### src/rtl/sa_bresp_channel_pkg.sv
// ---------------------------------------------------------------------------
// sa_pkg -- shared types and constants for the slave-arbiter B-response path.
//
// Contents:
//   SA_*                 default configuration (masters, ID/resp widths)
//   SA_BRESP_BUF_DEPTH   depth of the response return buffer (2)
//   sa_bresp_entry_t     one buffered beat: {mst_idx, mst_id, resp}
//   sa_mst_idx()         extracts the master-index prefix from a slave ID
//
// The entry struct and the helper are sized from the SA_* constants, so the
// blocks that use them keep their parameters at these defaults.
// ---------------------------------------------------------------------------
package sa_pkg;

  localparam int SA_MST_AMT         = 3;
  localparam int SA_OUTSTANDING_AMT = 8;
  localparam int SA_TRANS_MST_ID_W  = 5;
  localparam int SA_MST_ID_W        = $clog2(SA_MST_AMT);
  localparam int SA_TRANS_SLV_ID_W  = SA_TRANS_MST_ID_W + SA_MST_ID_W;
  localparam int SA_TRANS_WR_RESP_W = 2;

  localparam int SA_BRESP_BUF_DEPTH = 2;

  typedef struct packed {
    logic [SA_MST_ID_W-1:0]        mst_idx;
    logic [SA_TRANS_MST_ID_W-1:0]  mst_id;
    logic [SA_TRANS_WR_RESP_W-1:0] resp;
  } sa_bresp_entry_t;

  // The slave-side ID carries the originating master index in its MSBs.
  function automatic logic [SA_MST_ID_W-1:0] sa_mst_idx(
    input logic [SA_TRANS_SLV_ID_W-1:0] slv_id
  );
    return slv_id[SA_TRANS_SLV_ID_W-1 -: SA_MST_ID_W];
  endfunction

endpackage

### src/rtl/sa_bresp_channel_if.sv
// ---------------------------------------------------------------------------
// sa_bresp_channel_if -- bundle of every bus signal of sa_bresp_channel.
//
// Signals:
//   s_BID_i / s_BRESP_i / s_BVALID_i / s_BREADY_o   B channel from the slave
//   dsp_BREADY_i / dsp_BID_o / dsp_BRESP_o /
//   dsp_BVALID_o                                     B beats to master dispatchers
//   aw_hsk_i / aw_mst_id_i                           AW acceptance notification
//   err_bad_id_o / err_unexp_o                       single-cycle error pulses
//
// Modports:
//   slave  -- view of the response channel block itself
//   master -- view of the surrounding logic that drives its inputs
// ---------------------------------------------------------------------------
interface sa_bresp_channel_if
  import sa_pkg::*;
#(
  parameter int MST_AMT         = SA_MST_AMT,
  parameter int TRANS_MST_ID_W  = SA_TRANS_MST_ID_W,
  parameter int MST_ID_W        = $clog2(MST_AMT),
  parameter int TRANS_SLV_ID_W  = TRANS_MST_ID_W + MST_ID_W,
  parameter int TRANS_WR_RESP_W = SA_TRANS_WR_RESP_W
);

  logic [TRANS_SLV_ID_W-1:0]  s_BID_i;
  logic [TRANS_WR_RESP_W-1:0] s_BRESP_i;
  logic                       s_BVALID_i;
  logic                       s_BREADY_o;

  logic [MST_AMT-1:0]         dsp_BREADY_i;
  logic [TRANS_MST_ID_W-1:0]  dsp_BID_o;
  logic [TRANS_WR_RESP_W-1:0] dsp_BRESP_o;
  logic [MST_AMT-1:0]         dsp_BVALID_o;

  logic                       aw_hsk_i;
  logic [MST_ID_W-1:0]        aw_mst_id_i;

  logic                       err_bad_id_o;
  logic                       err_unexp_o;

  modport slave (
    input  s_BID_i, s_BRESP_i, s_BVALID_i, dsp_BREADY_i, aw_hsk_i, aw_mst_id_i,
    output s_BREADY_o, dsp_BID_o, dsp_BRESP_o, dsp_BVALID_o, err_bad_id_o, err_unexp_o
  );

  modport master (
    output s_BID_i, s_BRESP_i, s_BVALID_i, dsp_BREADY_i, aw_hsk_i, aw_mst_id_i,
    input  s_BREADY_o, dsp_BID_o, dsp_BRESP_o, dsp_BVALID_o, err_bad_id_o, err_unexp_o
  );

endinterface

### src/rtl/sa_bresp_channel_skid_buf.sv
// ---------------------------------------------------------------------------
// sa_resp_skid_buf -- small valid/ready FIFO for response return paths
// (B here, reusable for R).
//
// Ports:
//   clk, rst_n          clock, asynchronous active-low reset
//   in_data / in_valid  write side; a beat is taken when in_valid & in_ready
//   in_ready            registered: high whenever the FIFO is not full
//   out_data/out_valid  head entry, valid whenever the FIFO is not empty
//   out_ready           pops the head when out_valid & out_ready
//
// in_ready is a pure register view of the occupancy, so there is no
// combinational path from out_ready to in_ready; with DEPTH=2 that still
// sustains one beat per cycle because push and pop may share a cycle.
// DEPTH must be a power of two so the pointers wrap naturally.
// ---------------------------------------------------------------------------
module sa_resp_skid_buf
  import sa_pkg::*;
#(
  parameter int WIDTH = 8,
  parameter int DEPTH = SA_BRESP_BUF_DEPTH
) (
  input  logic             clk,
  input  logic             rst_n,
  input  logic [WIDTH-1:0] in_data,
  input  logic             in_valid,
  output logic             in_ready,
  output logic [WIDTH-1:0] out_data,
  output logic             out_valid,
  input  logic             out_ready
);

  localparam int PTR_W = (DEPTH > 1) ? $clog2(DEPTH) : 1;
  localparam int CNT_W = $clog2(DEPTH + 1);

  logic [WIDTH-1:0] memReg [DEPTH];
  logic [PTR_W-1:0] wrPtrReg;
  logic [PTR_W-1:0] rdPtrReg;
  logic [CNT_W-1:0] countReg;
  logic [CNT_W-1:0] countNext;
  logic             readyReg;
  logic             push;
  logic             pop;

  assign push      = in_valid && readyReg;
  assign pop       = out_valid && out_ready;
  assign out_valid = (countReg != '0);
  assign out_data  = memReg[rdPtrReg];
  assign in_ready  = readyReg;

  always_comb begin
    countNext = countReg;
    if (push && !pop) begin
      countNext = countReg + CNT_W'(1);
    end else if (pop && !push) begin
      countNext = countReg - CNT_W'(1);
    end
  end

  // Entries are cleared on reset so the head payload reads as zero
  // straight out of reset.
  always_ff @(posedge clk or negedge rst_n) begin
    if (!rst_n) begin
      for (int i = 0; i < DEPTH; i++) begin
        memReg[i] <= '0;
      end
    end else if (push) begin
      memReg[wrPtrReg] <= in_data;
    end
  end

  always_ff @(posedge clk or negedge rst_n) begin
    if (!rst_n) begin
      wrPtrReg <= '0;
      rdPtrReg <= '0;
      countReg <= '0;
      readyReg <= 1'b0;
    end else begin
      if (push) begin
        wrPtrReg <= wrPtrReg + PTR_W'(1);
      end
      if (pop) begin
        rdPtrReg <= rdPtrReg + PTR_W'(1);
      end
      countReg <= countNext;
      // Ready follows next-cycle occupancy, which also gives the
      // "low in reset, high one cycle after release" behaviour.
      readyReg <= (countNext != CNT_W'(DEPTH));
    end
  end

endmodule

### src/rtl/sa_bresp_channel.sv
// ---------------------------------------------------------------------------
// sa_bresp_channel -- slave-arbiter write-response (B) return path.
//
// Takes B beats from one slave, decodes the originating master from the
// index prefix of the extended slave BID, strips that prefix and returns the
// beat to the matching master dispatcher through a 2-entry buffer.
//
// Ports:
//   ACLK_i      clock
//   ARESETn_i   asynchronous active-low reset
//   bus         sa_bresp_channel_if.slave:
//                 s_B*            slave-side B channel (s_BREADY_o registered)
//                 dsp_BID/BRESP   shared payload bus toward all masters
//                 dsp_BVALID_o    one-hot valid selecting the destination master
//                 dsp_BREADY_i    per-master ready
//                 aw_hsk_i/aw_mst_id_i  AW acceptance (used by the checker)
//                 err_bad_id_o    pulse: beat carried an index >= MST_AMT
//                 err_unexp_o     pulse: B delivered with no outstanding AW
//
// Build option: define SA_BRESP_OUTSTANDING_CHECK_EN to add per-master
// outstanding-AW counters driving err_unexp_o. Without it the aw_* inputs are
// ignored and err_unexp_o is held at 0.
// ---------------------------------------------------------------------------
module sa_bresp_channel
  import sa_pkg::*;
#(
  parameter int MST_AMT         = SA_MST_AMT,
  parameter int OUTSTANDING_AMT = SA_OUTSTANDING_AMT,
  parameter int TRANS_MST_ID_W  = SA_TRANS_MST_ID_W,
  parameter int MST_ID_W        = $clog2(MST_AMT),
  parameter int TRANS_SLV_ID_W  = TRANS_MST_ID_W + MST_ID_W,
  parameter int TRANS_WR_RESP_W = SA_TRANS_WR_RESP_W
) (
  input logic               ACLK_i,
  input logic               ARESETn_i,
  sa_bresp_channel_if.slave bus
);

  localparam int ENTRY_W = $bits(sa_bresp_entry_t);

  sa_bresp_entry_t      inEntry;
  sa_bresp_entry_t      headEntry;
  logic [ENTRY_W-1:0]   headVec;
  logic [MST_ID_W-1:0]  slvIdx;
  logic                 idxOk;
  logic                 accept;
  logic                 bufInValid;
  logic                 bufInReady;
  logic                 headValid;
  logic [MST_AMT-1:0]   dspValid;
  logic                 dspHsk;
  logic                 errBadIdReg;

  // ---------------- ID decode and bad-ID filter ----------------
  assign slvIdx = sa_mst_idx(bus.s_BID_i);
  assign idxOk  = (int'(slvIdx) < MST_AMT);

  assign inEntry.mst_idx = slvIdx;
  assign inEntry.mst_id  = bus.s_BID_i[TRANS_MST_ID_W-1:0];
  assign inEntry.resp    = bus.s_BRESP_i;

  // A bad-index beat is still handshaken with the slave (it must not block
  // the channel), it is simply never written into the buffer.
  assign accept     = bus.s_BVALID_i && bufInReady;
  assign bufInValid = bus.s_BVALID_i && idxOk;

  sa_resp_skid_buf #(
    .WIDTH (ENTRY_W),
    .DEPTH (SA_BRESP_BUF_DEPTH)
  ) u_buf (
    .clk       (ACLK_i),
    .rst_n     (ARESETn_i),
    .in_data   (inEntry),
    .in_valid  (bufInValid),
    .in_ready  (bufInReady),
    .out_data  (headVec),
    .out_valid (headValid),
    .out_ready (dspHsk)
  );

  assign headEntry = sa_bresp_entry_t'(headVec);

  // ---------------- one-hot valid toward the dispatchers ----------------
  genvar gi;
  generate
    for (gi = 0; gi < MST_AMT; gi++) begin : g_onehot
      assign dspValid[gi] = headValid && (int'(headEntry.mst_idx) == gi);
    end
  endgenerate

  // Only the addressed master's ready can complete the head beat, so a
  // stalled head holds back younger beats regardless of their destination.
  assign dspHsk = |(dspValid & bus.dsp_BREADY_i);

  assign bus.s_BREADY_o   = bufInReady;
  assign bus.dsp_BVALID_o = dspValid;
  assign bus.dsp_BID_o    = headEntry.mst_id;
  assign bus.dsp_BRESP_o  = headEntry.resp;

  always_ff @(posedge ACLK_i or negedge ARESETn_i) begin
    if (!ARESETn_i) begin
      errBadIdReg <= 1'b0;
    end else begin
      errBadIdReg <= accept && !idxOk;
    end
  end

  assign bus.err_bad_id_o = errBadIdReg;

  // ---------------- optional outstanding-AW checker ----------------
`ifdef SA_BRESP_OUTSTANDING_CHECK_EN
  localparam int CNT_W = $clog2(OUTSTANDING_AMT + 1);

  logic [MST_AMT-1:0] unexpHit;
  logic               errUnexpReg;

  generate
    for (gi = 0; gi < MST_AMT; gi++) begin : g_outstanding
      logic [CNT_W-1:0] outCntReg;
      logic             awInc;
      logic             bDec;

      assign awInc = bus.aw_hsk_i && (int'(bus.aw_mst_id_i) == gi);
      assign bDec  = dspHsk && dspValid[gi];

      // Delivered with nothing outstanding: flag it, the beat still goes out.
      assign unexpHit[gi] = bDec && (outCntReg == '0);

      always_ff @(posedge ACLK_i or negedge ARESETn_i) begin
        if (!ARESETn_i) begin
          outCntReg <= '0;
        end else if (awInc && !bDec) begin
          if (outCntReg < CNT_W'(OUTSTANDING_AMT)) begin
            outCntReg <= outCntReg + CNT_W'(1);
          end
        end else if (bDec && !awInc) begin
          if (outCntReg != '0) begin
            outCntReg <= outCntReg - CNT_W'(1);
          end
        end
      end
    end
  endgenerate

  always_ff @(posedge ACLK_i or negedge ARESETn_i) begin
    if (!ARESETn_i) begin
      errUnexpReg <= 1'b0;
    end else begin
      errUnexpReg <= |unexpHit;
    end
  end

  assign bus.err_unexp_o = errUnexpReg;
`else
  logic unusedSink;
  assign unusedSink      = ^{bus.aw_hsk_i, bus.aw_mst_id_i, OUTSTANDING_AMT};
  assign bus.err_unexp_o = 1'b0;
`endif

endmodule

### src/flat_wrapper.sv
// flat-port wrapper written by rule: the top's interface ports become plain ports
module sa_bresp_channel_flat import sa_pkg::*;
#(
  parameter int MST_AMT         = SA_MST_AMT,
  parameter int OUTSTANDING_AMT = SA_OUTSTANDING_AMT,
  parameter int TRANS_MST_ID_W  = SA_TRANS_MST_ID_W,
  parameter int MST_ID_W        = $clog2(MST_AMT),
  parameter int TRANS_SLV_ID_W  = TRANS_MST_ID_W + MST_ID_W,
  parameter int TRANS_WR_RESP_W = SA_TRANS_WR_RESP_W
)
  (ACLK_i, ARESETn_i, bus_s_BID_i, bus_s_BRESP_i, bus_s_BVALID_i, bus_dsp_BREADY_i, bus_aw_hsk_i, bus_aw_mst_id_i, bus_s_BREADY_o, bus_dsp_BID_o, bus_dsp_BRESP_o, bus_dsp_BVALID_o, bus_err_bad_id_o, bus_err_unexp_o);
  sa_bresp_channel_if #(.MST_AMT(MST_AMT), .TRANS_MST_ID_W(TRANS_MST_ID_W), .MST_ID_W(MST_ID_W), .TRANS_SLV_ID_W(TRANS_SLV_ID_W), .TRANS_WR_RESP_W(TRANS_WR_RESP_W)) bus_i ();
  input logic ACLK_i;
  input logic ARESETn_i;
  input wire logic [$bits(bus_i.s_BID_i)-1:0] bus_s_BID_i;
  input wire logic [$bits(bus_i.s_BRESP_i)-1:0] bus_s_BRESP_i;
  input wire logic [$bits(bus_i.s_BVALID_i)-1:0] bus_s_BVALID_i;
  input wire logic [$bits(bus_i.dsp_BREADY_i)-1:0] bus_dsp_BREADY_i;
  input wire logic [$bits(bus_i.aw_hsk_i)-1:0] bus_aw_hsk_i;
  input wire logic [$bits(bus_i.aw_mst_id_i)-1:0] bus_aw_mst_id_i;
  output wire logic [$bits(bus_i.s_BREADY_o)-1:0] bus_s_BREADY_o;
  output wire logic [$bits(bus_i.dsp_BID_o)-1:0] bus_dsp_BID_o;
  output wire logic [$bits(bus_i.dsp_BRESP_o)-1:0] bus_dsp_BRESP_o;
  output wire logic [$bits(bus_i.dsp_BVALID_o)-1:0] bus_dsp_BVALID_o;
  output wire logic [$bits(bus_i.err_bad_id_o)-1:0] bus_err_bad_id_o;
  output wire logic [$bits(bus_i.err_unexp_o)-1:0] bus_err_unexp_o;
  assign bus_i.s_BID_i = bus_s_BID_i;
  assign bus_i.s_BRESP_i = bus_s_BRESP_i;
  assign bus_i.s_BVALID_i = bus_s_BVALID_i;
  assign bus_i.dsp_BREADY_i = bus_dsp_BREADY_i;
  assign bus_i.aw_hsk_i = bus_aw_hsk_i;
  assign bus_i.aw_mst_id_i = bus_aw_mst_id_i;
  assign bus_s_BREADY_o = bus_i.s_BREADY_o;
  assign bus_dsp_BID_o = bus_i.dsp_BID_o;
  assign bus_dsp_BRESP_o = bus_i.dsp_BRESP_o;
  assign bus_dsp_BVALID_o = bus_i.dsp_BVALID_o;
  assign bus_err_bad_id_o = bus_i.err_bad_id_o;
  assign bus_err_unexp_o = bus_i.err_unexp_o;
  sa_bresp_channel #(.MST_AMT(MST_AMT), .OUTSTANDING_AMT(OUTSTANDING_AMT), .TRANS_MST_ID_W(TRANS_MST_ID_W), .MST_ID_W(MST_ID_W), .TRANS_SLV_ID_W(TRANS_SLV_ID_W), .TRANS_WR_RESP_W(TRANS_WR_RESP_W)) u_core (.ACLK_i(ACLK_i), .ARESETn_i(ARESETn_i), .bus(bus_i));
endmodule
### config.mk
export PLATFORM = ihp-sg13g2
export DESIGN_NAME = sa_bresp_channel_flat
export DESIGN_NICKNAME = d
export VERILOG_FILES = /design/src/rtl/sa_bresp_channel_pkg.sv /design/src/rtl/sa_bresp_channel_if.sv /design/src/rtl/sa_bresp_channel_skid_buf.sv /design/src/rtl/sa_bresp_channel.sv /design/src/flat_wrapper.sv
export SDC_FILE = /design/constraint.sdc
export NUM_CORES = 1
export LEC_CHECK = 0
export ABC_AREA = 1
export BUFFER_PORTS_ARGS = -buffer_cell sg13g2_buf_4
export CORE_MARGIN = 20
export CORE_UTILIZATION = 50
export CTS_CLUSTER_SIZE = 6
export DETAILED_ROUTE_END_ITERATION = 10
export GPL_TIMING_DRIVEN = 1
export PLACE_DENSITY_LB_ADDON = 0.15
export SYNTH_ARGS = -nofsm -noshare
export SYNTH_HDL_FRONTEND = slang
export SYNTH_SLANG_ARGS = --single-unit
### constraint.sdc
create_clock -name ACLK_i -period 2.1 [get_ports ACLK_i]
set_clock_uncertainty 0.2 [all_clocks]
set_input_delay 0.315 -clock ACLK_i [delete_from_list [all_inputs] [get_ports ACLK_i]]
set_output_delay 0.315 -clock ACLK_i [all_outputs]
set_load 0.01 [all_outputs]
==> qor.csv, run 1 <==
metric,value,unit
outcome,"finished, final reports clean",
Critical Setup Path Class,flip-flop to primary output,
Sw Share,0.276,
DP HPWL,2900,um
# rows,16,
Reg2Reg Launch Point,u_core.u_buf.rdPtrReg$_DFFE_PN0P_,
P_int,1.29,mW
vias post-DR,882,
Worst VDD drop,6.76,mV
#FFs+latches synth,24,
reg-to-reg endpoint,u_core.u_buf.countReg[1]$_DFF_PN0_,
Initial Utilization,0.541,
Ys Warns,1,
Setup crit end kind,primary output,
Slew Limit Fails,0,
root buffer selected by CTS,buf_2,
Worst Hold Class,primary input to async pin,
Layout area overhead,19.2,%
die width,105,um
initial antenna violation count,0,
Metal2 WL,2060,um
R2R depth,10,
finished layout cell area,2530,sq um
PostCTS Resize Cnt,0,
Tmin final,1560,ps
LEAKAGE,104,nW
TritonCTS clock tree,done,
Total GRT Usage,0.0488,
# setup viols final,0,
routability cong.,0.519,
PD cells,707,nW/um^2
number of routed nets with antenna violations,0,
Seq pwr share,0.550,
io pins,31,
largest net degree at the start of global routing,9,
core area,3920,sq um
Worst slew margin,0.907,
Synth Cell Area,2120,sq um
critical path endpoint,bus_dsp_BRESP_o[0],
maximum fanout along the worst path,6,
routed wire length per instance,22.2,um
Multi-input gate area,757,sq um
combinational power share,0.373,
worst hold slack,97.7,ps
CP Launch Point,u_core.u_buf.rdPtrReg$_DFFE_PN0P_,
CTS Buf Count,5,
pin slew with the least headroom to its limit,233,ps
Net Sw Power,0.492,mW
GR Overflow Total,0,
first-pass detailed-route iteration total,2,
Post-CTS Setup Inserts,0,
CTS H-tree depth,2,
pins over their fanout limit,0,
Final Hold Viols,0,
Cell variety after synth,22,
DRT Wirelength,3560,um
Metal4 WL,17,um
Max clock buf depth,2,
Worst Path Required,1580,ps
Storage cell area,1180,sq um
DP Area,2480,sq um
DRC viols,0,
CP Launch Type,flip-flop,
Sink Count,24,
layout cell share with drive strength beyond 1,0.250,
fillers,195,
post-synthesis net count,144,
CTS Hold Bufs,0,
clk slew on worst S/H paths,70,ps
register area share after synthesis,0.555,
global-route wire length before repair,5790,um
reg2reg setup slack,680,ps
wire length on Metal3,1480,um
Clock Latency Late Sink,200,ps
final worst path period share,0.743,
"commonest non-fill, non-tap cell in the layout",nand2_1,
Die Ht,105,um
syn avg cell area,16.8,sq um
Fmax,641,MHz
diode count,0,
die area,11000,sq um
Total Nets Final,180,
port bufs,26,
vias in the first global route,966,
number of max-cap violations,0,
crit path DAT,1050,ps
setup TNS,0,ps
Tap Count,0,
drt first-iter violations,25,
unrepaired setup endpoints after global routing,false,
Syn Inst Count,126,
vias per inst,5.51,
clock share of power,0.076,
"commonest non-fill, non-tap cells in the layout","29 x nand2_1, 26 x buf_4, 24 x dfrbpq_1",
power groups by stage:
stage / clock network (mW) / logic, mW / registers, mW
floorplan: 0 / 0.452 / 0.967
global placement: 0 / 0.647 / 0.990
detailed placement: 0 / 0.674 / 0.994
CTS: 0.140 / 0.676 / 0.983
global route: 0.155 / 0.744 / 0.997
finish: 0.136 / 0.667 / 0.982
cell type report:
cell class / count / share of cell area
inverters: 17 / 0.0417
repair buffers: 34 / 0.172
tie cells: 1 / 0.00287
clock buffers: 5 / 0.0180
flip-flops and latches: 24 / 0.466
multi-input cells: 79 / 0.300
worst max-delay path: stages (launching register included):
cell	delay (ps)
dfrbpq_1	330
buf_1	230
mux2_1	210
buf_4	80
state kept, by name, indices dropped and copies added, names as in the netlist:
| signal | count |
|---|---|
| u_core.bus.err_bad_id_o | 1 |
| u_core.u_buf.countReg | 2 |
| u_core.u_buf.in_ready | 1 |
| u_core.u_buf.memReg | 18 |
| u_core.u_buf.rdPtrReg | 1 |
| u_core.u_buf.wrPtrReg | 1 |
worst min-delay path by stage:
| stage | start | end | slack, ps | cells after the start |
|---|---|---|---|---|
| 2_1_floorplan | u_core.u_buf.wrPtrReg$_DFFE_PN0P_ | u_core.u_buf.wrPtrReg$_DFFE_PN0P_ | 60 | 1 |
| 3_3_place_gp | u_core.u_buf.wrPtrReg$_DFFE_PN0P_ | u_core.u_buf.wrPtrReg$_DFFE_PN0P_ | 80 | 1 |
| 3_5_place_dp | u_core.u_buf.wrPtrReg$_DFFE_PN0P_ | u_core.u_buf.wrPtrReg$_DFFE_PN0P_ | 80 | 1 |
| 4_1_cts | bus_s_BID_i[2] | u_core.u_buf.memReg[4]$_DFFE_PN0P_ | 90 | 3 |
| 5_1_grt | ARESETn_i | u_core.u_buf.in_ready$_DFF_PN0_ | 90 | 1 |
| 6_report | ARESETn_i | u_core.u_buf.in_ready$_DFF_PN0_ | 100 | 1 |
per-stage QoR:
stage	total power, mW	util	instances	setup slack [ps]
floorplan	1.42	-	126	852
global placement	1.64	0.633	155	695
detailed placement	1.67	0.633	155	633
CTS	1.80	0.644	160	525
global route	1.90	0.644	160	453
finish	1.79	0.644	160	539
layer usage:
metal   part of all wire  up-vias  global-route usage
Metal5                 0        -                   0
Metal4            0.0048        0                   0
Metal3              0.42        3              0.0784
Metal2              0.58      394               0.123
Metal1                 -      485                   -
synth_stat cells (all sizes together):
master / count / area, sq um
tielo: 1 / 7.26
nor3: 2 / 18.1
nand3: 7 / 63.5
nand2: 34 / 265
xnor2: 1 / 14.5
xor2: 1 / 14.5
nor2b: 2 / 21.8
nand2b: 1 / 9.07
inv: 17 / 105
nor2: 3 / 25.4
o21ai: 18 / 163
dfrbpq: 24 / 1180
mux2: 7 / 127
a21oi: 1 / 14.5
and2: 1 / 9.07
buf: 5 / 74.4
nand4: 1 / 10.9
kinds of logic (layout without fill, tap and decap cells):
kind of cell,after synthesis,count (layout),share of synthesized area
AO/OA/AOI/OAI,19,19,0.0839
flip-flops,24,24,0.555
other,1,1,0.00342
AND/OR/NAND/NOR,51,51,0.199
XOR/XNOR,2,2,0.0137
multiplexers,7,7,0.0599
buffers and inverters,22,56,0.0848
No activity file was read; power rests on OpenSTA's default activity.
==> run 2, diff against run 1 <==
- CORE_UTILIZATION: 50 -> 48
- clock period: 2.1 -> 1.4 ns (I/O delays scaled with it)
==> run 2 against run 1 <==
Setup slack got worse by 460 ps. Die area increased by 2.6%. Cell area rose by 4.7%. Critical path depth unchanged. Register-to-register slack worse by 560 ps. Combinational power rose by 53%. Worst hold slack lost 89 ps. Utilization increased by 1.5 points. Global-route usage is 0.23 points lower. Sequential share of layout area down 1.9 points. Via count is 2.3% higher. Final cell count increased by 5.6%. Critical path type unchanged. Largest cell class unchanged. Highest routed layer unchanged.
==> qor.csv, run 2 (synthesized netlist as in run 1, its figures left out) <==
metric,value,unit,change
Tap Count,0,,unchanged
reg2reg setup slack,120,ps,-560 ps
PD cells,1020,nW/um^2,+44%
# rows,16,,unchanged
Worst Hold Class,primary input to flip-flop,,
Hold Crit Start,bus_s_BRESP_i[1],,
maximum fanout along the worst path,5,,-1
Layout area overhead,24.7,%,
Initial Utilization,0.529,,-0.0118
DRC viols,0,,unchanged
reg-to-reg endpoint,u_core.u_buf.countReg[1]$_DFF_PN0_,,
Sink Count,24,,unchanged
total power,2.69,mW,+51%
DRT Wirelength,3460,um,-2.7%
combinational power share,0.378,,+0.005
Slew Limit Fails,0,,unchanged
Seq pwr share,0.548,,-0.002
global-route wire length before repair,5770,um,-0.24%
CTS H-tree depth,2,,unchanged
Post-CTS Setup Inserts,0,,unchanged
Final Hold Viols,0,,unchanged
Worst VDD drop,7.51,mV,+11%
Hold Crit Depth,3,,
GR Overflow Total,0,,unchanged
"commonest non-fill, non-tap cell in the layout",nand2_1,,
vias post-DR,902,,+2.3%
crit path DAT,910,ps,-140 ps
Tmin final,1320,ps,
unrepaired setup endpoints after global routing,false,,
DP HPWL,2820,um,-3.1%
die area,11300,sq um,+2.6%
drt first-iter violations,31,,+24%
outcome,"finished, final reports clean",,
die width,106,um,+1.3%
pins over their fanout limit,0,,unchanged
CTS Buf Count,5,,unchanged
CP Launch Type,flip-flop,,
vias per inst,5.34,,-3.2%
TritonCTS clock tree,done,,
most flop-heavy register,u_core.u_buf.memReg,,
setup TNS,0,ps,unchanged
Critical Setup Path Class,flip-flop to primary output,,
P_int,1.97,mW,+52%
Sw Share,0.270,,-0.00600
"commonest non-fill, non-tap cells in the layout","29 x nand2_1, 26 x buf_4, 22 x dfrbpq_1",,
pin slew with the least headroom to its limit,196,ps,-38.0 ps
LEAKAGE,104,nW,+0.25%
Metal2 WL,1940,um,-5.8%
Reg2Reg Launch Point,u_core.u_buf.rdPtrReg$_DFFE_PN0P_,,
root buffer selected by CTS,buf_2,,
number of max-cap violations,0,,unchanged
Total Nets Final,189,,+5.0%
# setup viols final,0,,unchanged
Max clock buf depth,2,,unchanged
Die Ht,106,um,+1.3%
port bufs,26,,unchanged
Metal4 WL,35,um,+110%
Net Sw Power,0.727,mW,+48%
R2R depth,10,,unchanged
Fmax,757,MHz,
number of routed nets with antenna violations,0,,unchanged
largest net degree at the start of global routing,9,,unchanged
io pins,31,,unchanged
routed wire length per instance,20.5,um,-7.9%
Clock Latency Late Sink,190,ps,about the same
Setup crit end kind,primary output,,
first-pass detailed-route iteration total,4,,+2
Hold Path End,u_core.u_buf.memReg[1]$_DFFE_PN0P_,,
top flop regs,"u_core.u_buf.memReg (18), u_core.u_buf.countReg (2)",,
initial antenna violation count,0,,unchanged
final worst path period share,0.943,,
diode count,0,,unchanged
clk slew on worst S/H paths,60,ps,about the same
clock share of power,0.074,,-0.002
Worst Path Required,990,ps,-590 ps
Worst slew margin,0.922,,+0.0151
Total GRT Usage,0.0465,,-0.00235
wire length on Metal3,1490,um,+0.47%
routability cong.,0.501,,-3.5%
core area,4010,sq um,+2.2%
layout cell share with drive strength beyond 1,0.254,,+0.00444
max FFs per register,18,,unchanged
vias in the first global route,1026,,+6.2%
[run 2: power by group through the flow]
stage          registers [mW]  logic, mW  clock network, mW
4_1_cts                  1.47       1.03              0.210
5_1_grt                  1.50       1.13              0.234
3_5_place_dp             1.49       1.01                  0
6_report                 1.48       1.02              0.201
3_3_place_gp             1.48      0.989                  0
2_1_floorplan            1.45      0.677                  0
[run 2: layer usage]
layer   vias to the layer above  track usage  part of all wire
Metal2                      390        0.118              0.56
Metal4                        0            0             0.010
Metal3                        9       0.0737              0.43
Metal1                      503            -                 -
Metal5                        -            0                 0
[run 2: per-stage QoR]
step	setup WS, ps	utilization	instances	hold slack [ps]	instance area (sq um)
detailed placement	55.5	0.626	159	80.4	2510
global route	7.58	0.660	169	0.425	2640
floorplan	170	-	126	63.8	2120
CTS	2.45	0.650	167	0.805	2600
global placement	101	0.626	159	76.1	2510
finish	79.4	0.660	169	8.60	2640
[run 2: worst max-delay path by stage]
stage,to,from,depth (start not counted)
6_report,bus_dsp_BID_o[3],u_core.u_buf.rdPtrReg$_DFFE_PN0P_,3
5_1_grt,u_core.u_buf.countReg[1]$_DFF_PN0_,u_core.u_buf.rdPtrReg$_DFFE_PN0P_,10
4_1_cts,bus_dsp_BID_o[1],u_core.u_buf.rdPtrReg$_DFFE_PN0P_,3
3_5_place_dp,u_core.u_buf.countReg[1]$_DFF_PN0_,u_core.u_buf.countReg[0]$_DFF_PN0_,8
3_3_place_gp,u_core.u_buf.countReg[1]$_DFF_PN0_,bus_s_BVALID_i,7
2_1_floorplan,u_core.u_buf.countReg[1]$_DFF_PN0_,u_core.u_buf.rdPtrReg$_DFFE_PN0P_,11
[run 2: repair_timing]
action / 4_1_cts / 5_1_grt
setup endpoints to repair: 0 / 10
resized for setup: 0 / 3
endpoints found under the hold margin: 5 / 4
hold buffers: 3 / 2
[run 2: worst max-delay path, cell delays in order (launching register included)]
cell and delay [ps]:
dfrbpq_2 250, buf_1 190, mux2_1 200, buf_4 80
[run 2: area by class of cell]
| cell class | count | area (sq um) |
|---|---|---|
| fillers | 197 | 1360 |
| flip-flops and latches | 24 | 1180 |
| multi-input cells | 79 | 760 |
| repair buffers | 43 | 546 |
| inverters | 17 | 105 |
| clock buffers | 5 | 45.4 |
| tie cells | 1 | 7.26 |
==> run 3, diff against run 2 <==
- clock period: 1.4 -> 1.06 ns (I/O delays scaled with it)
==> run 3 against run 2 <==
Final cell count up 17%. Sequential power grew 31%. The run now ends with negative hold slack, negative setup slack unresolved. Routed wire length increased by 12%. Global-route usage grew 0.50 points. Setup slack lost 340 ps. Die area unchanged. Register-to-register slack worse by 340 ps. Sequential share of layout area down 5.8 points. Utilization rose by 9.7 points. Via count up 12%. Clock-buffer cell count is 3 higher. Largest power group unchanged. First-iteration DRC count is 3.2% lower.
==> qor.csv, run 3 (synthesized netlist as in run 1, its figures left out) <==
metric,value,unit,change
outcome,"finished, violations left",,
failing checks,"negative hold slack, negative setup slack",,
worst hold slack,-3.84,ps,-12.4 ps
unrepaired setup endpoints after global routing,true,,
TritonCTS clock tree,done,,
Worst slew margin,0.942,,+0.0203
pin slew with the least headroom to its limit,145,ps,-50.8 ps
vias post-DR,1006,,+12%
top flop regs,"u_core.u_buf.memReg (18), u_core.u_buf.countReg (2)",,
Total Nets Final,215,,+14%
CTS H-tree depth,2,,unchanged
LEAKAGE,88.4,nW,-15%
DP HPWL,3040,um,+7.8%
largest net degree at the start of global routing,9,,unchanged
diode count,0,,unchanged
vias in the first global route,1077,,+5.0%
io pins,31,,unchanged
Layout area overhead,43.2,%,
"commonest non-fill, non-tap cells in the layout","28 x buf_4, 24 x nand2_1, 23 x dfrbpq_1",,
Clock Latency Late Sink,200,ps,about the same
vias per inst,5.08,,-4.8%
layout cell share with drive strength beyond 1,0.318,,+0.0637
Critical Setup Path Class,flip-flop to primary output,,
core area,4010,sq um,unchanged
DRC viols,0,,unchanged
Tmin final,1320,ps,
number of max-cap violations,0,,unchanged
drt first-iter violations,30,,-3.2%
final worst path period share,1.24,,
number of routed nets with antenna violations,0,,unchanged
crit path DAT,960,ps,+50 ps
root buffer selected by CTS,buf_2,,
Sink Count,24,,unchanged
max FFs per register,18,,unchanged
port bufs,26,,unchanged
initial antenna violation count,0,,unchanged
Initial Utilization,0.529,,unchanged
# rows,16,,unchanged
routability cong.,0.502,,+0.26%
CTS Buf Count,5,,unchanged
most flop-heavy register,u_core.u_buf.memReg,,
maximum fanout along the worst path,5,,unchanged
Slew Limit Fails,0,,unchanged
# setup viols final,30,,+30
global-route wire length before repair,6310,um,+9.4%
Setup crit end kind,primary output,,
reg2reg setup slack,-220,ps,-340 ps
Storage cell area,1180,sq um,-0.15%
PD cells,1330,nW/um^2,+31%
Tap Count,0,,unchanged
Worst Path Required,700,ps,-290 ps
DRT Wirelength,3870,um,+12%
clk slew on worst S/H paths,70,ps,about the same
Total GRT Usage,0.0515,,+0.00499
pins over their fanout limit,0,,unchanged
Max clock buf depth,2,,unchanged
Final Hold Viols,1,,+1
die width,106,um,unchanged
GR Overflow Total,0,,unchanged
die area,11300,sq um,unchanged
setup TNS,-3440,ps,-3440 ps
"commonest non-fill, non-tap cell in the layout",buf_4,,
first-pass detailed-route iteration total,4,,unchanged
PnR worst setup slack,-256,ps,-335 ps
Fmax,760,MHz,
Worst VDD drop,11.0,mV,+47%
routed wire length per instance,19.5,um,-4.6%
fillers,170,,-14%
Multi-input gate area,786,sq um,+3.3%
Worst Hold Class,primary input to flip-flop,,
Post-Place Worst Slack,-201,ps,-256 ps
CTS Hold Bufs,10,,+7
Die Ht,106,um,unchanged
CP Launch Type,flip-flop,,
==> run 3: cell count changes in the layout (fill, tap and decap cells not counted), sizes merged <==
| cell | delta |
|---|---|
| buf | +24 |
| dlygate4sd3 | +5 |
==> run 3: stage by stage <==
stage                     utilization  hold WS (ps)  std cells  power [mW]  instance area (sq um)
final                           0.757         -3.84        198        4.04                   3030
after global routing            0.757         -25.1        198        4.28                   3030
after CTS                       0.748         -13.4        198        3.96                   3000
after detailed placement        0.662          81.6        174        3.46                   2650
after global placement          0.662          76.5        174        3.41                   2650
after floorplan                     -          56.0        126        2.83                   2130
==> run 3: worst max-delay path, cell delays in order, from the launching register on <==
cell	delay (ps)
dfrbpq_2	260
buf_1	110
buf_8	80
buf_8	70
mux2_1	160
buf_4	80
==> run 3: worst paths after layout <==
check	from	to	cells after the start
min in group asynchronous	ARESETn_i	u_core.u_buf.in_ready$_DFF_PN0_	2
min	bus_s_BVALID_i	u_core.bus.err_bad_id_o$_DFF_PN0_	4
max	u_core.u_buf.rdPtrReg$_DFFE_PN0P_	bus_dsp_BID_o[3]	5
max in group asynchronous	ARESETn_i	u_core.u_buf.memReg[4]$_DFFE_PN0P_	3
max reg2reg	u_core.u_buf.rdPtrReg$_DFFE_PN0P_	u_core.u_buf.countReg[1]$_DFF_PN0_	10
min reg2reg	u_core.u_buf.memReg[15]$_DFFE_PN0P_	u_core.u_buf.memReg[15]$_DFFE_PN0P_	2
==> run 3: layout make-up <==
cell class,instances,area share
sequential,24,0.388
timing repair buffer,69,0.293
multi-input combinational,79,0.259
inverter,17,0.0353
clock buffer,8,0.0221
tie,1,0.00239
==> run 3: repair_timing <==
item / CTS / global route
gates cloned: 0 / 0
setup endpoints to repair: 32 / 32
setup buffers: 6 / 2
endpoints found under the hold margin: 24 / 1
pin swaps: 1 / 6
resized for setup: 13 / 7
==> run 3: where the power goes <==
group	switching, mW	internal (mW)
Combinational	0.762	1.02
Clock	0.193	0.126
Sequential	0.155	1.78
Total	1.11	2.93
==> run 3: routing by layer <==
metal	track usage	vias to the layer above	routed length, um
Metal4	0	0	7
Metal3	0.0770	4	1610
Metal2	0.137	444	2250
Metal5	0	-	0
Metal1	-	558	-
